**src/rtl/secventiator_intersectie_pkg.sv**
```systemverilog
// Shared types for the intersection sequencer: light codes, phase enum and
// the phase-to-lamp-code mapping used by the registered outputs.
package intersectie_pkg;

   localparam logic [1:0] COD_ROSU       = 2'b00;
   localparam logic [1:0] COD_GALBEN     = 2'b01;
   localparam logic [1:0] COD_VERDE      = 2'b10;
   localparam logic [1:0] COD_ROSU_TOTAL = 2'b11;

   typedef enum logic [2:0] {
      ROSU_1   = 3'd0,
      N_VERDE  = 3'd1,
      N_GALBEN = 3'd2,
      ROSU_2   = 3'd3,
      E_VERDE  = 3'd4,
      E_GALBEN = 3'd5,
      NOAPTE   = 3'd6
   } faza_t;

   // Packed as {w_n, w_e, tranzit_n, tranzit_e}.
   function automatic logic [5:0] iesiri_faza(input faza_t f);
      logic [5:0] r;
      r = {COD_ROSU_TOTAL, COD_ROSU_TOTAL, 2'b00};
      case (f)
         ROSU_1:   r = {COD_ROSU_TOTAL, COD_ROSU_TOTAL, 2'b00};
         N_VERDE:  r = {COD_VERDE,      COD_ROSU,       2'b00};
         N_GALBEN: r = {COD_GALBEN,     COD_ROSU,       2'b00};
         ROSU_2:   r = {COD_ROSU_TOTAL, COD_ROSU_TOTAL, 2'b00};
         E_VERDE:  r = {COD_ROSU,       COD_VERDE,      2'b00};
         E_GALBEN: r = {COD_ROSU,       COD_GALBEN,     2'b00};
         NOAPTE:   r = {COD_GALBEN,     COD_GALBEN,     2'b11};
         default:  r = {COD_ROSU_TOTAL, COD_ROSU_TOTAL, 2'b00};
      endcase
      return r;
   endfunction

endpackage

```
**src/rtl/secventiator_intersectie_if.sv**
```systemverilog
// Sensor/tick inputs and lamp-code outputs of the sequencer, bundled.
interface secventiator_intersectie_if;

   logic       tick_i;
   logic       cerere_e_i;
   logic       mod_noapte_i;
   logic [1:0] w_n_o;
   logic [1:0] w_e_o;
   logic       tranzit_n_o;
   logic       tranzit_e_o;
   logic       enable_o;
   logic [2:0] faza_o;

   // Environment side: drives tick and sensors, observes the codes.
   modport master (
      output tick_i, cerere_e_i, mod_noapte_i,
      input  w_n_o, w_e_o, tranzit_n_o, tranzit_e_o, enable_o, faza_o
   );

   // Sequencer side.
   modport slave (
      input  tick_i, cerere_e_i, mod_noapte_i,
      output w_n_o, w_e_o, tranzit_n_o, tranzit_e_o, enable_o, faza_o
   );

endinterface

```
**src/rtl/secventiator_intersectie_temporizator.sv**
```systemverilog
// Phase down-counter: loads T-1 on phase entry, counts ticks, and flags
// expiry on the tick that finds it at zero, so a phase lasts exactly T ticks.
module temporizator_faza #(
   parameter int unsigned     CNT_W     = 8,
   parameter logic [CNT_W-1:0] VAL_RESET = '0
) (
   input  logic             clk_i,
   input  logic             rst_n_i,
   input  logic             load,
   input  logic [CNT_W-1:0] load_val,
   input  logic             tick,
   output logic             expirat
);

   logic [CNT_W-1:0] r_timer;

   // Load has priority over counting; the counter parks at zero.
   always_ff @(posedge clk_i or negedge rst_n_i) begin
      if (!rst_n_i)
         r_timer <= VAL_RESET;
      else if (load)
         r_timer <= load_val;
      else if (tick && (r_timer != '0))
         r_timer <= r_timer - 1'b1;
   end

   assign expirat = tick && (r_timer == '0);

endmodule

```
**src/rtl/secventiator_intersectie.sv**
```systemverilog
// Two-axis intersection phase sequencer with E-axis demand hold and night mode.
module secventiator_intersectie
   import intersectie_pkg::*;
#(
   parameter int unsigned T_GREEN   = 8,
   parameter int unsigned T_YELLOW  = 3,
   parameter int unsigned T_ALL_RED = 2,
   parameter int unsigned CNT_W     = 8
) (
   input  logic                     clk_i,
   input  logic                     rst_n_i,
   secventiator_intersectie_if.slave bus
);

   localparam logic [CNT_W-1:0] L_GREEN   = CNT_W'(T_GREEN - 1);
   localparam logic [CNT_W-1:0] L_YELLOW  = CNT_W'(T_YELLOW - 1);
   localparam logic [CNT_W-1:0] L_ALL_RED = CNT_W'(T_ALL_RED - 1);

   faza_t            r_stare;
   faza_t            w_stare_urm;
   logic             r_pornit;
   logic             r_cerere_q;
   logic [1:0]       r_w_n;
   logic [1:0]       r_w_e;
   logic             r_tranzit_n;
   logic             r_tranzit_e;
   logic             r_enable;
   logic             w_tick;
   logic             w_load;
   logic [CNT_W-1:0] w_load_val;
   logic             w_expirat;
   logic             w_intra_e_verde;
   logic [5:0]       w_iesiri;

   // Ticks are ignored on the start-pulse edge so ROSU_1 keeps its full length.
   assign w_tick = bus.tick_i & r_pornit;

   temporizator_faza #(
      .CNT_W     (CNT_W),
      .VAL_RESET (L_ALL_RED)
   ) u_temporizator (
      .clk_i    (clk_i),
      .rst_n_i  (rst_n_i),
      .load     (w_load),
      .load_val (w_load_val),
      .tick     (w_tick),
      .expirat  (w_expirat)
   );

   // Next phase and timer reload; night request overrides any expiry.
   always_comb begin
      w_stare_urm = r_stare;
      w_load      = 1'b0;
      w_load_val  = L_ALL_RED;
      if (r_stare == NOAPTE) begin
         if (w_tick && !bus.mod_noapte_i) begin
            w_stare_urm = ROSU_1;
            w_load      = 1'b1;
            w_load_val  = L_ALL_RED;
         end
      end else if (w_tick && bus.mod_noapte_i) begin
         w_stare_urm = NOAPTE;
      end else if (w_expirat) begin
         w_load = 1'b1;
         case (r_stare)
            ROSU_1: begin
               w_stare_urm = N_VERDE;
               w_load_val  = L_GREEN;
            end
            N_VERDE: begin
               // Without E demand, green is simply restarted.
               w_stare_urm = r_cerere_q ? N_GALBEN : N_VERDE;
               w_load_val  = r_cerere_q ? L_YELLOW : L_GREEN;
            end
            N_GALBEN: begin
               w_stare_urm = ROSU_2;
               w_load_val  = L_ALL_RED;
            end
            ROSU_2: begin
               w_stare_urm = E_VERDE;
               w_load_val  = L_GREEN;
            end
            E_VERDE: begin
               w_stare_urm = E_GALBEN;
               w_load_val  = L_YELLOW;
            end
            E_GALBEN: begin
               w_stare_urm = ROSU_1;
               w_load_val  = L_ALL_RED;
            end
            default: begin
               w_stare_urm = ROSU_1;
               w_load_val  = L_ALL_RED;
            end
         endcase
      end
   end

   assign w_intra_e_verde = (w_stare_urm == E_VERDE) && (r_stare != E_VERDE);
   assign w_iesiri        = iesiri_faza(w_stare_urm);

   // Phase register, demand latch and registered outputs derived from the next phase.
   always_ff @(posedge clk_i or negedge rst_n_i) begin
      if (!rst_n_i) begin
         r_stare     <= ROSU_1;
         r_pornit    <= 1'b0;
         r_cerere_q  <= 1'b0;
         r_w_n       <= COD_ROSU_TOTAL;
         r_w_e       <= COD_ROSU_TOTAL;
         r_tranzit_n <= 1'b0;
         r_tranzit_e <= 1'b0;
         r_enable    <= 1'b0;
      end else begin
         r_stare     <= w_stare_urm;
         r_pornit    <= 1'b1;
         // A request in the same cycle as the E_VERDE entry is kept.
         r_cerere_q  <= bus.cerere_e_i | (r_cerere_q & ~w_intra_e_verde);
         r_w_n       <= w_iesiri[5:4];
         r_w_e       <= w_iesiri[3:2];
         r_tranzit_n <= w_iesiri[1];
         r_tranzit_e <= w_iesiri[0];
         r_enable    <= (w_stare_urm != r_stare) | ~r_pornit;
      end
   end

   assign bus.w_n_o       = r_w_n;
   assign bus.w_e_o       = r_w_e;
   assign bus.tranzit_n_o = r_tranzit_n;
   assign bus.tranzit_e_o = r_tranzit_e;
   assign bus.enable_o    = r_enable;
   assign bus.faza_o      = r_stare;

endmodule

```
**src/flat_wrapper.sv**
```systemverilog
// flat-port wrapper written by rule: the top's interface ports become plain ports
module secventiator_intersectie_flat import intersectie_pkg::*;
#(
   parameter int unsigned T_GREEN   = 8,
   parameter int unsigned T_YELLOW  = 3,
   parameter int unsigned T_ALL_RED = 2,
   parameter int unsigned CNT_W     = 8
)
  (clk_i, rst_n_i, bus_tick_i, bus_cerere_e_i, bus_mod_noapte_i, bus_w_n_o, bus_w_e_o, bus_tranzit_n_o, bus_tranzit_e_o, bus_enable_o, bus_faza_o);
  secventiator_intersectie_if bus_i ();
  input  logic clk_i;
  input  logic rst_n_i;
  input wire logic [$bits(bus_i.tick_i)-1:0] bus_tick_i;
  input wire logic [$bits(bus_i.cerere_e_i)-1:0] bus_cerere_e_i;
  input wire logic [$bits(bus_i.mod_noapte_i)-1:0] bus_mod_noapte_i;
  output wire logic [$bits(bus_i.w_n_o)-1:0] bus_w_n_o;
  output wire logic [$bits(bus_i.w_e_o)-1:0] bus_w_e_o;
  output wire logic [$bits(bus_i.tranzit_n_o)-1:0] bus_tranzit_n_o;
  output wire logic [$bits(bus_i.tranzit_e_o)-1:0] bus_tranzit_e_o;
  output wire logic [$bits(bus_i.enable_o)-1:0] bus_enable_o;
  output wire logic [$bits(bus_i.faza_o)-1:0] bus_faza_o;
  assign bus_i.tick_i = bus_tick_i;
  assign bus_i.cerere_e_i = bus_cerere_e_i;
  assign bus_i.mod_noapte_i = bus_mod_noapte_i;
  assign bus_w_n_o = bus_i.w_n_o;
  assign bus_w_e_o = bus_i.w_e_o;
  assign bus_tranzit_n_o = bus_i.tranzit_n_o;
  assign bus_tranzit_e_o = bus_i.tranzit_e_o;
  assign bus_enable_o = bus_i.enable_o;
  assign bus_faza_o = bus_i.faza_o;
  secventiator_intersectie #(.T_GREEN(T_GREEN), .T_YELLOW(T_YELLOW), .T_ALL_RED(T_ALL_RED), .CNT_W(CNT_W)) u_core (.clk_i(clk_i), .rst_n_i(rst_n_i), .bus(bus_i));
endmodule
```
**config.mk**
```make
export PLATFORM = ihp-sg13g2
export DESIGN_NAME = secventiator_intersectie_flat
export DESIGN_NICKNAME = d
export VERILOG_FILES = /design/src/rtl/secventiator_intersectie_pkg.sv /design/src/rtl/secventiator_intersectie_if.sv /design/src/rtl/secventiator_intersectie_temporizator.sv /design/src/rtl/secventiator_intersectie.sv /design/src/flat_wrapper.sv
export SDC_FILE = /design/constraint.sdc
export NUM_CORES = 1
export LEC_CHECK = 0
export ABC_AREA = 1
export BUFFER_PORTS_ARGS = -buffer_cell sg13g2_buf_2
export CAP_MARGIN = 20
export CORE_MARGIN = 22
export CORE_UTILIZATION = 25
export CTS_CLUSTER_DIAMETER = 40
export DETAILED_ROUTE_END_ITERATION = 8
export SETUP_SLACK_MARGIN = 0.1
export SKIP_CTS_REPAIR_TIMING = 1
export SYNTH_ARGS = -nofsm -noshare
export SYNTH_HDL_FRONTEND = slang
export SYNTH_SLANG_ARGS = --single-unit
```
**constraint.sdc**
```tcl
create_clock -name clk_i -period 2.4 [get_ports clk_i]
set_clock_uncertainty 0.05 [all_clocks]
set_input_delay 0.12 -clock clk_i [delete_from_list [all_inputs] [get_ports clk_i]]
set_output_delay 0.12 -clock clk_i [all_outputs]
set_load 0.01 [all_outputs]
```
==> run summary, run 1 <==
Status -> completed
Tmin final -> 1.39 ns
Slew Viols, Final -> 0
Routed WL -> 3.13 mm
PortBufs -> 14
Metal4 routed WL -> 64 um
Synth area leaders -> dfrbpq_1 (49%), nand2_1 (6.9%), nor2_1 (6.5%)
Detailed placer's ending HPWL -> 2.54 mm
Metal3 wire length -> 1.69 mm
Endpoints failing hold -> 0
Internal power -> 778 uW
CTS Buf Count -> 5
Distinct cells, synth -> 26
Peak supply drop -> 0.00347 V
Sink Count -> 19
Unrepaired setup endpoints after global routing -> no
Nets@finish -> 161
Dpl cells -> 149
P_leak -> 0.322 uW
Main synth FF type -> dfrbpq_1
Worst-margin pin slew -> 0.233 ns
Slowest CP cell -> dfrbpq_1
Area Growth Syn to Fin -> 11.2%
Relative slew slack -> 90.7%
Max cap viols -> 0
Synth Instances -> 134
Min-Delay Path Class -> primary input to flip-flop
Max-fanout violation count -> 0
Diodes inserted -> 0
Grt total ovfl -> 0
Initial antenna violation count -> 0
Row cnt -> 22
Cell Pwr Density -> 510 nW/um^2
TritonRoute pass-1 iters -> 4
Synth top cells by count -> inv_1 (21), dfrbpq_1 (19), nand2_1 (18)
Critical Path Max Stage Delay -> 0.24 ns
CP Class -> flip-flop to flip-flop
NetSw -> 299 uW
Gate power share -> 29.4%
Critical Path AT -> 1.41 ns
Filler cells -> 517
Crit path top cell by count -> nand2_1
Yosys Warn Count -> 1
Final setup TNS -> 0 ns
Sequential group share of total power -> 56.9%
Top Layer Used -> Metal4
Register area share after synthesis -> 49.0%
Critical Path Start Type -> flip-flop
Fin cells -> 155
Die area -> 17200 sq um
Setup-failing EPs final -> 0
Root buffer cell -> buf_4
Core area -> 7220 sq um
DR vias -> 857
Wire length on Metal2 -> 1.38 mm
I/O Pins -> 15
Biggest area consumer among synthesized cells -> dfrbpq_1
Total track usage -> 2.60%
WL/cell -> 20.2 um
Pin count of the biggest net entering global routing -> 9
Yosys reg bits -> 19
Worst skew pair latency -> 0.18 ns
Max FO, Critical Path -> 5
CTS HTree Levels -> 2
Die height -> 131 um
CTS tree -> built
Share of total power in the clock network -> 13.6%
Syn avg cell area -> 14.2 sq um
CP Capture Type -> flip-flop
Fmax -> 722 MHz
Clk pin slew, worst setup/hold paths -> 0.04 ns
Post-synth top area share -> 49.0%
Worst Path Required -> 2.42 ns
Vias in the first global route -> 906
CP Cell Sequence -> nand2_1 -> nor3_1 -> nand4_1 -> nand2_1 -> nand2_1 -> nor2b_2 -> nand2_2 -> o21ai_1 -> nand2b_1
Tcrit/Tclk final -> 57.7%
# Taps -> 0
CTS Buffer Depth -> 2
Syn Std Cell Area -> 1900 sq um
Starting DRT DRC Count -> 15
First-pass GRT wire length -> 4.98 mm
Number of vias per cell -> 5.53
Synth Net Count -> 139
Starting Density -> 26.3%
Die Wd -> 131 um
Switching share of power -> 27.8%
Count leader, synth -> inv_1
ANT nets after route -> 0
Drt drc -> 0
GP Congestion -> 0.491
Fraction of layout instances using a drive strength above 1 -> 22.6%
[cell families after synthesis]
group / synth area share (%)
buffers and inverters: 8.30
DFF: 49.0
other: 0.382
and+or+nand+nor: 31.4
AOI/OAI and AO/OA: 8.68
xor gates and xnor gates: 2.29
[critical path, delay by kind of cell (launching register included)]
kind / cells / cell delay [ns]
DFF: 1 / 0.24
and+or+nand+nor: 8 / 0.87
AOI/OAI and AO/OA: 1 / 0.11
[power groups by stage]
stage / clock network [uW] / logic (uW) / registers [uW]
after floorplan: 0 / 226 / 615
after global placement: 0 / 322 / 617
after detailed placement: 0 / 319 / 620
after CTS: 152 / 323 / 614
after global routing: 162 / 359 / 621
final: 147 / 317 / 614
[cells in the final DEF, fill, tap and decap left out]
cell	n
a21o_1	1
a21oi_1	7
a21oi_2	1
a22oi_1	1
buf_1	2
buf_2	14
buf_4	5
dfrbpq_1	19
inv_1	22
inv_2	2
inv_4	2
nand2_1	18
nand2_2	4
nand2b_1	1
nand2b_2	2
nand3_1	10
nand4_1	2
nor2_1	17
nor2_2	2
nor2b_1	3
nor2b_2	2
nor3_1	4
nor3_2	1
nor4_1	2
o21ai_1	7
tiehi	1
xnor2_1	1
xor2_1	2
[flip-flops by register name (all words and copies together) (netlist names)]
signal                         count
u_core.r_cerere_q                  1
u_core.bus.w_n_o                   2
u_core.bus.faza_o                  3
u_core.bus.tranzit_e_o             1
u_core.bus.w_e_o                   2
u_core.r_pornit                    1
u_core.bus.enable_o                1
u_core.u_temporizator.r_timer      8
[layout make-up]
type                            count  area (sq um)  area share (%)
Inverter                           25           151            7.12
Timing Repair Buffer               16           142            6.70
Sequential cell                    19           931            44.0
Multi-Input combinational cell     88           806            38.1
Tie cell                            1          7.26           0.343
Clock inverter                      1          5.44           0.258
Clock buffer                        5          72.6            3.43
[worst paths after layout]
path	startpoint	cells after the start	slack (ns)	to
setup / recovery	u_core.u_temporizator.r_timer[0]	9	1.01	u_core.r_cerere_q
hold / removal	bus_cerere_e_i	2	0.04	u_core.r_cerere_q
setup reg to reg	u_core.u_temporizator.r_timer[0]	9	1.01	u_core.r_cerere_q
hold reg to reg	u_core.u_temporizator.r_timer[7]	2	0.23	u_core.u_temporizator.r_timer[7]
max in group asynchronous	rst_n_i	2	1.91	u_core.bus.faza_o[2]
min in group asynchronous	rst_n_i	1	0.09	u_core.u_temporizator.r_timer[6]
[routing by layer]
metal,track usage (%),vias to the layer above
Metal1,-,480
Metal2,5.10,363
Metal3,5.25,14
Metal4,0,0
Metal5,0,-
[per-stage QoR]
step	util [%]	cell area [sq um]	worst slack (ns)	total power, uW	hold WS, ns
final	29.3	2110	1.01	1080	0.0427
after floorplan	-	1900	1.26	841	0.167
after CTS	29.3	2110	1.00	1090	0.0381
after detailed placement	28.2	2040	1.03	939	0.222
after global routing	29.3	2110	0.855	1140	0.0404
after global placement	28.2	2040	0.994	939	0.231
No activity file was read; power rests on OpenSTA's default activity.
==> inputs of run 2 (changes only) <==
- ABC_AREA: 1 -> 0
- clock period: 2.4 -> 1.25 ns (I/O delays scaled with it)
==> run summary, run 2 <==
Status -> finished, violations left
Failing checks -> negative setup slack
CTS Buf Count -> 5
Buf/Inv on CP -> 1
R2R Setup Slk -> -0.03 ns
CTS Buffer Depth -> 2
Tmin final -> 1.28 ns
Synth top cells by count -> dfrbpq_1 (19), inv_1 (14), a21oi_1 (9), nor2_1 (9)
Wire length on Metal2 -> 2.32 mm
Pin count of the biggest net entering global routing -> 9
Sink Count -> 19
Top Layer Used -> Metal4
Reg-to-reg startpoint -> u_core.u_temporizator.r_timer[4]
Fmax -> 782 MHz
Metal3 wire length -> 1.73 mm
CTS tree -> built
Tcrit/Tclk final -> 102%
Peak supply drop -> 0.00800 V
Slowest CP cell -> or4_1
I/O Pins -> 15
Post-synth top area share -> 45.8%
Synth Instances -> 133
Slew Viols, Final -> 0
Gate power share -> 38.8%
Util after Layout -> 33.2%
Core area -> 7800 sq um
Biggest area consumer among synthesized cells -> dfrbpq_1
Syn Std Cell Area -> 2030 sq um
WL/cell -> 21.9 um
Worst-margin pin slew -> 0.238 ns
TritonRoute pass-1 iters -> 4
Max-fanout violation count -> 0
Starting DRT DRC Count -> 43
Diodes inserted -> 0
Die Wd -> 134 um
Largest register by flop count -> u_core.u_temporizator.r_timer
Count leader, synth -> dfrbpq_1
Critical Path Max Stage Delay -> 0.23 ns
Most frequent cells in the layout -> buf_1 (33), buf_2 (21), dfrbpq_1 (18)
Switching share of power -> 29.3%
NetSw -> 731 uW
Die height -> 134 um
Max FO, Critical Path -> 5
Share of total power in the clock network -> 12.3%
Synth area leaders -> dfrbpq_1 (46%), a21oi_1 (4.0%), inv_1 (3.8%)
Total track usage -> 3.21%
# Taps -> 0
Relative slew slack -> 90.5%
Root buffer cell -> buf_4
GP Congestion -> 0.472
Fraction of layout instances using a drive strength above 1 -> 23.7%
Metal4 routed WL -> 115 um
Routed WL -> 4.17 mm
PnR worst setup slack -> -0.0286 ns
Yosys Warn Count -> 1
Register area share after synthesis -> 45.8%
CTS HTree Levels -> 2
Die area -> 18000 sq um
Grt total ovfl -> 0
Internal power -> 1760 uW
Worst Path Required -> 1.25 ns
Setup-failing EPs final -> 7
Row cnt -> 23
Distinct cells, synth -> 30
P_leak -> 0.334 uW
Worst skew pair latency -> 0.19 ns
Number of vias per cell -> 5.76
ANT nets after route -> 0
Total power -> 2490 uW
Cell Pwr Density -> 963 nW/um^2
Initial antenna violation count -> 0
Critical Path Start Type -> flip-flop
Main synth FF type -> dfrbpq_1
Nets@finish -> 194
First-pass GRT wire length -> 6.29 mm
CP Cell Sequence -> or4_1 -> nor4_2 -> buf_2 -> a21oi_2 -> or4_1 -> a22oi_1
Clk pin slew, worst setup/hold paths -> 0.04 ns
Syn avg cell area -> 15.3 sq um
Crit path top cell by count -> or4_1
Yosys reg bits -> 19
Max reg flops -> 8
Endpoints failing hold -> 0
Critical Path AT -> 1.28 ns
Sequential group share of total power -> 49.0%
Max cap viols -> 0
Vias in the first global route -> 1069
DR vias -> 1095
Detailed placer's ending HPWL -> 3.20 mm
Min-Delay Path Class -> primary input to asynchronous set/reset pin
CP Class -> flip-flop to flip-flop
Commonest non-fill, non-tap cell in the layout -> buf_1
R2R cell count -> 6
CP Capture Type -> flip-flop
PortBufs -> 14
Area Growth Syn to Fin -> 27.5%
Starting Density -> 26.0%
Crit path max-delay family -> simple AND/OR/NAND/NOR gates
Unrepaired setup endpoints after global routing -> yes
Synth Net Count -> 138
Drt drc -> 0
RR Endpoint -> u_core.bus.w_e_o[0]
==> run 2: changes by cell type after synthesis, moves of 5 or more <==
cell	before	now
and2_1	0	5
inv_1	21	14
nand2_1	18	7
nand2b_1	1	6
nand3_1	10	5
nand3b_1	0	5
nor2_1	17	9
==> run 2: area by class of cell <==
cell class / count / area [sq um]
fill: 529 / 5210
multi-input combinational: 94 / 1040
sequential: 19 / 933
timing repair buffer: 53 / 432
clock buffer: 7 / 87.1
inverter: 15 / 85.3
tie: 1 / 7.26
clock inverter: 1 / 5.44
==> run 2: cells by family after synthesis <==
group	count (synthesis)	share of synthesized area, %
mux	2	1.79
other cells	1	0.357
buf+inv	19	5.54
simple gates	63	31.1
compound gates	27	14.0
xor+xnor	2	1.43
flops	19	45.8
==> run 2: power by group through the flow <==
stage                     clock [uW]  combinational (uW)  sequential [uW]
after floorplan                    0                 564             1220
after global routing             343                1070             1240
after global placement             0                 867             1230
final                            306                 967             1220
after detailed placement           0                 880             1230
after CTS                        317                 885             1220
==> run 2: layer usage <==
layer,global-route usage [%],vias to the layer above
Metal5,0,-
Metal4,0,0
Metal3,5.03,24
Metal2,8.19,475
Metal1,-,596
==> run 2: through the flow <==
stage	std cells	TNS, ns	setup WS [ns]	instance area, sq um	hold WS, ns
final	190	-0.112	-0.0286	2590	0.0357
after global routing	190	-0.639	-0.0962	2590	0.0237
after CTS	177	-0.0815	-0.0451	2420	-0.0145
after detailed placement	169	-0.0364	-0.0174	2330	0.181
after global placement	169	0	0.0222	2330	0.175
after floorplan	133	-0.0283	-0.0245	2040	0.110
==> run 2: worst max-delay path by stage <==
stage / start / to / slack [ns] / cells after the start
final: u_core.u_temporizator.r_timer[4] / u_core.bus.w_e_o[0] / -0.03 / 6
after detailed placement: u_core.u_temporizator.r_timer[4] / u_core.bus.w_e_o[0] / -0.02 / 5
after floorplan: u_core.u_temporizator.r_timer[4] / u_core.bus.w_e_o[0] / -0.02 / 5
after global placement: u_core.u_temporizator.r_timer[4] / u_core.bus.w_e_o[0] / 0.02 / 5
after CTS: u_core.u_temporizator.r_timer[4] / u_core.bus.w_e_o[0] / -0.05 / 5
after global routing: u_core.u_temporizator.r_timer[4] / u_core.r_cerere_q / -0.1 / 7
==> run 2: worst register-to-register path: stages, from the launching register on <==
cell and delay [ns]:
dfrbpq_2 0.18, or4_1 0.23, nor4_2 0.17, buf_2 0.14
a21oi_2 0.08, or4_1 0.22, a22oi_1 0.09
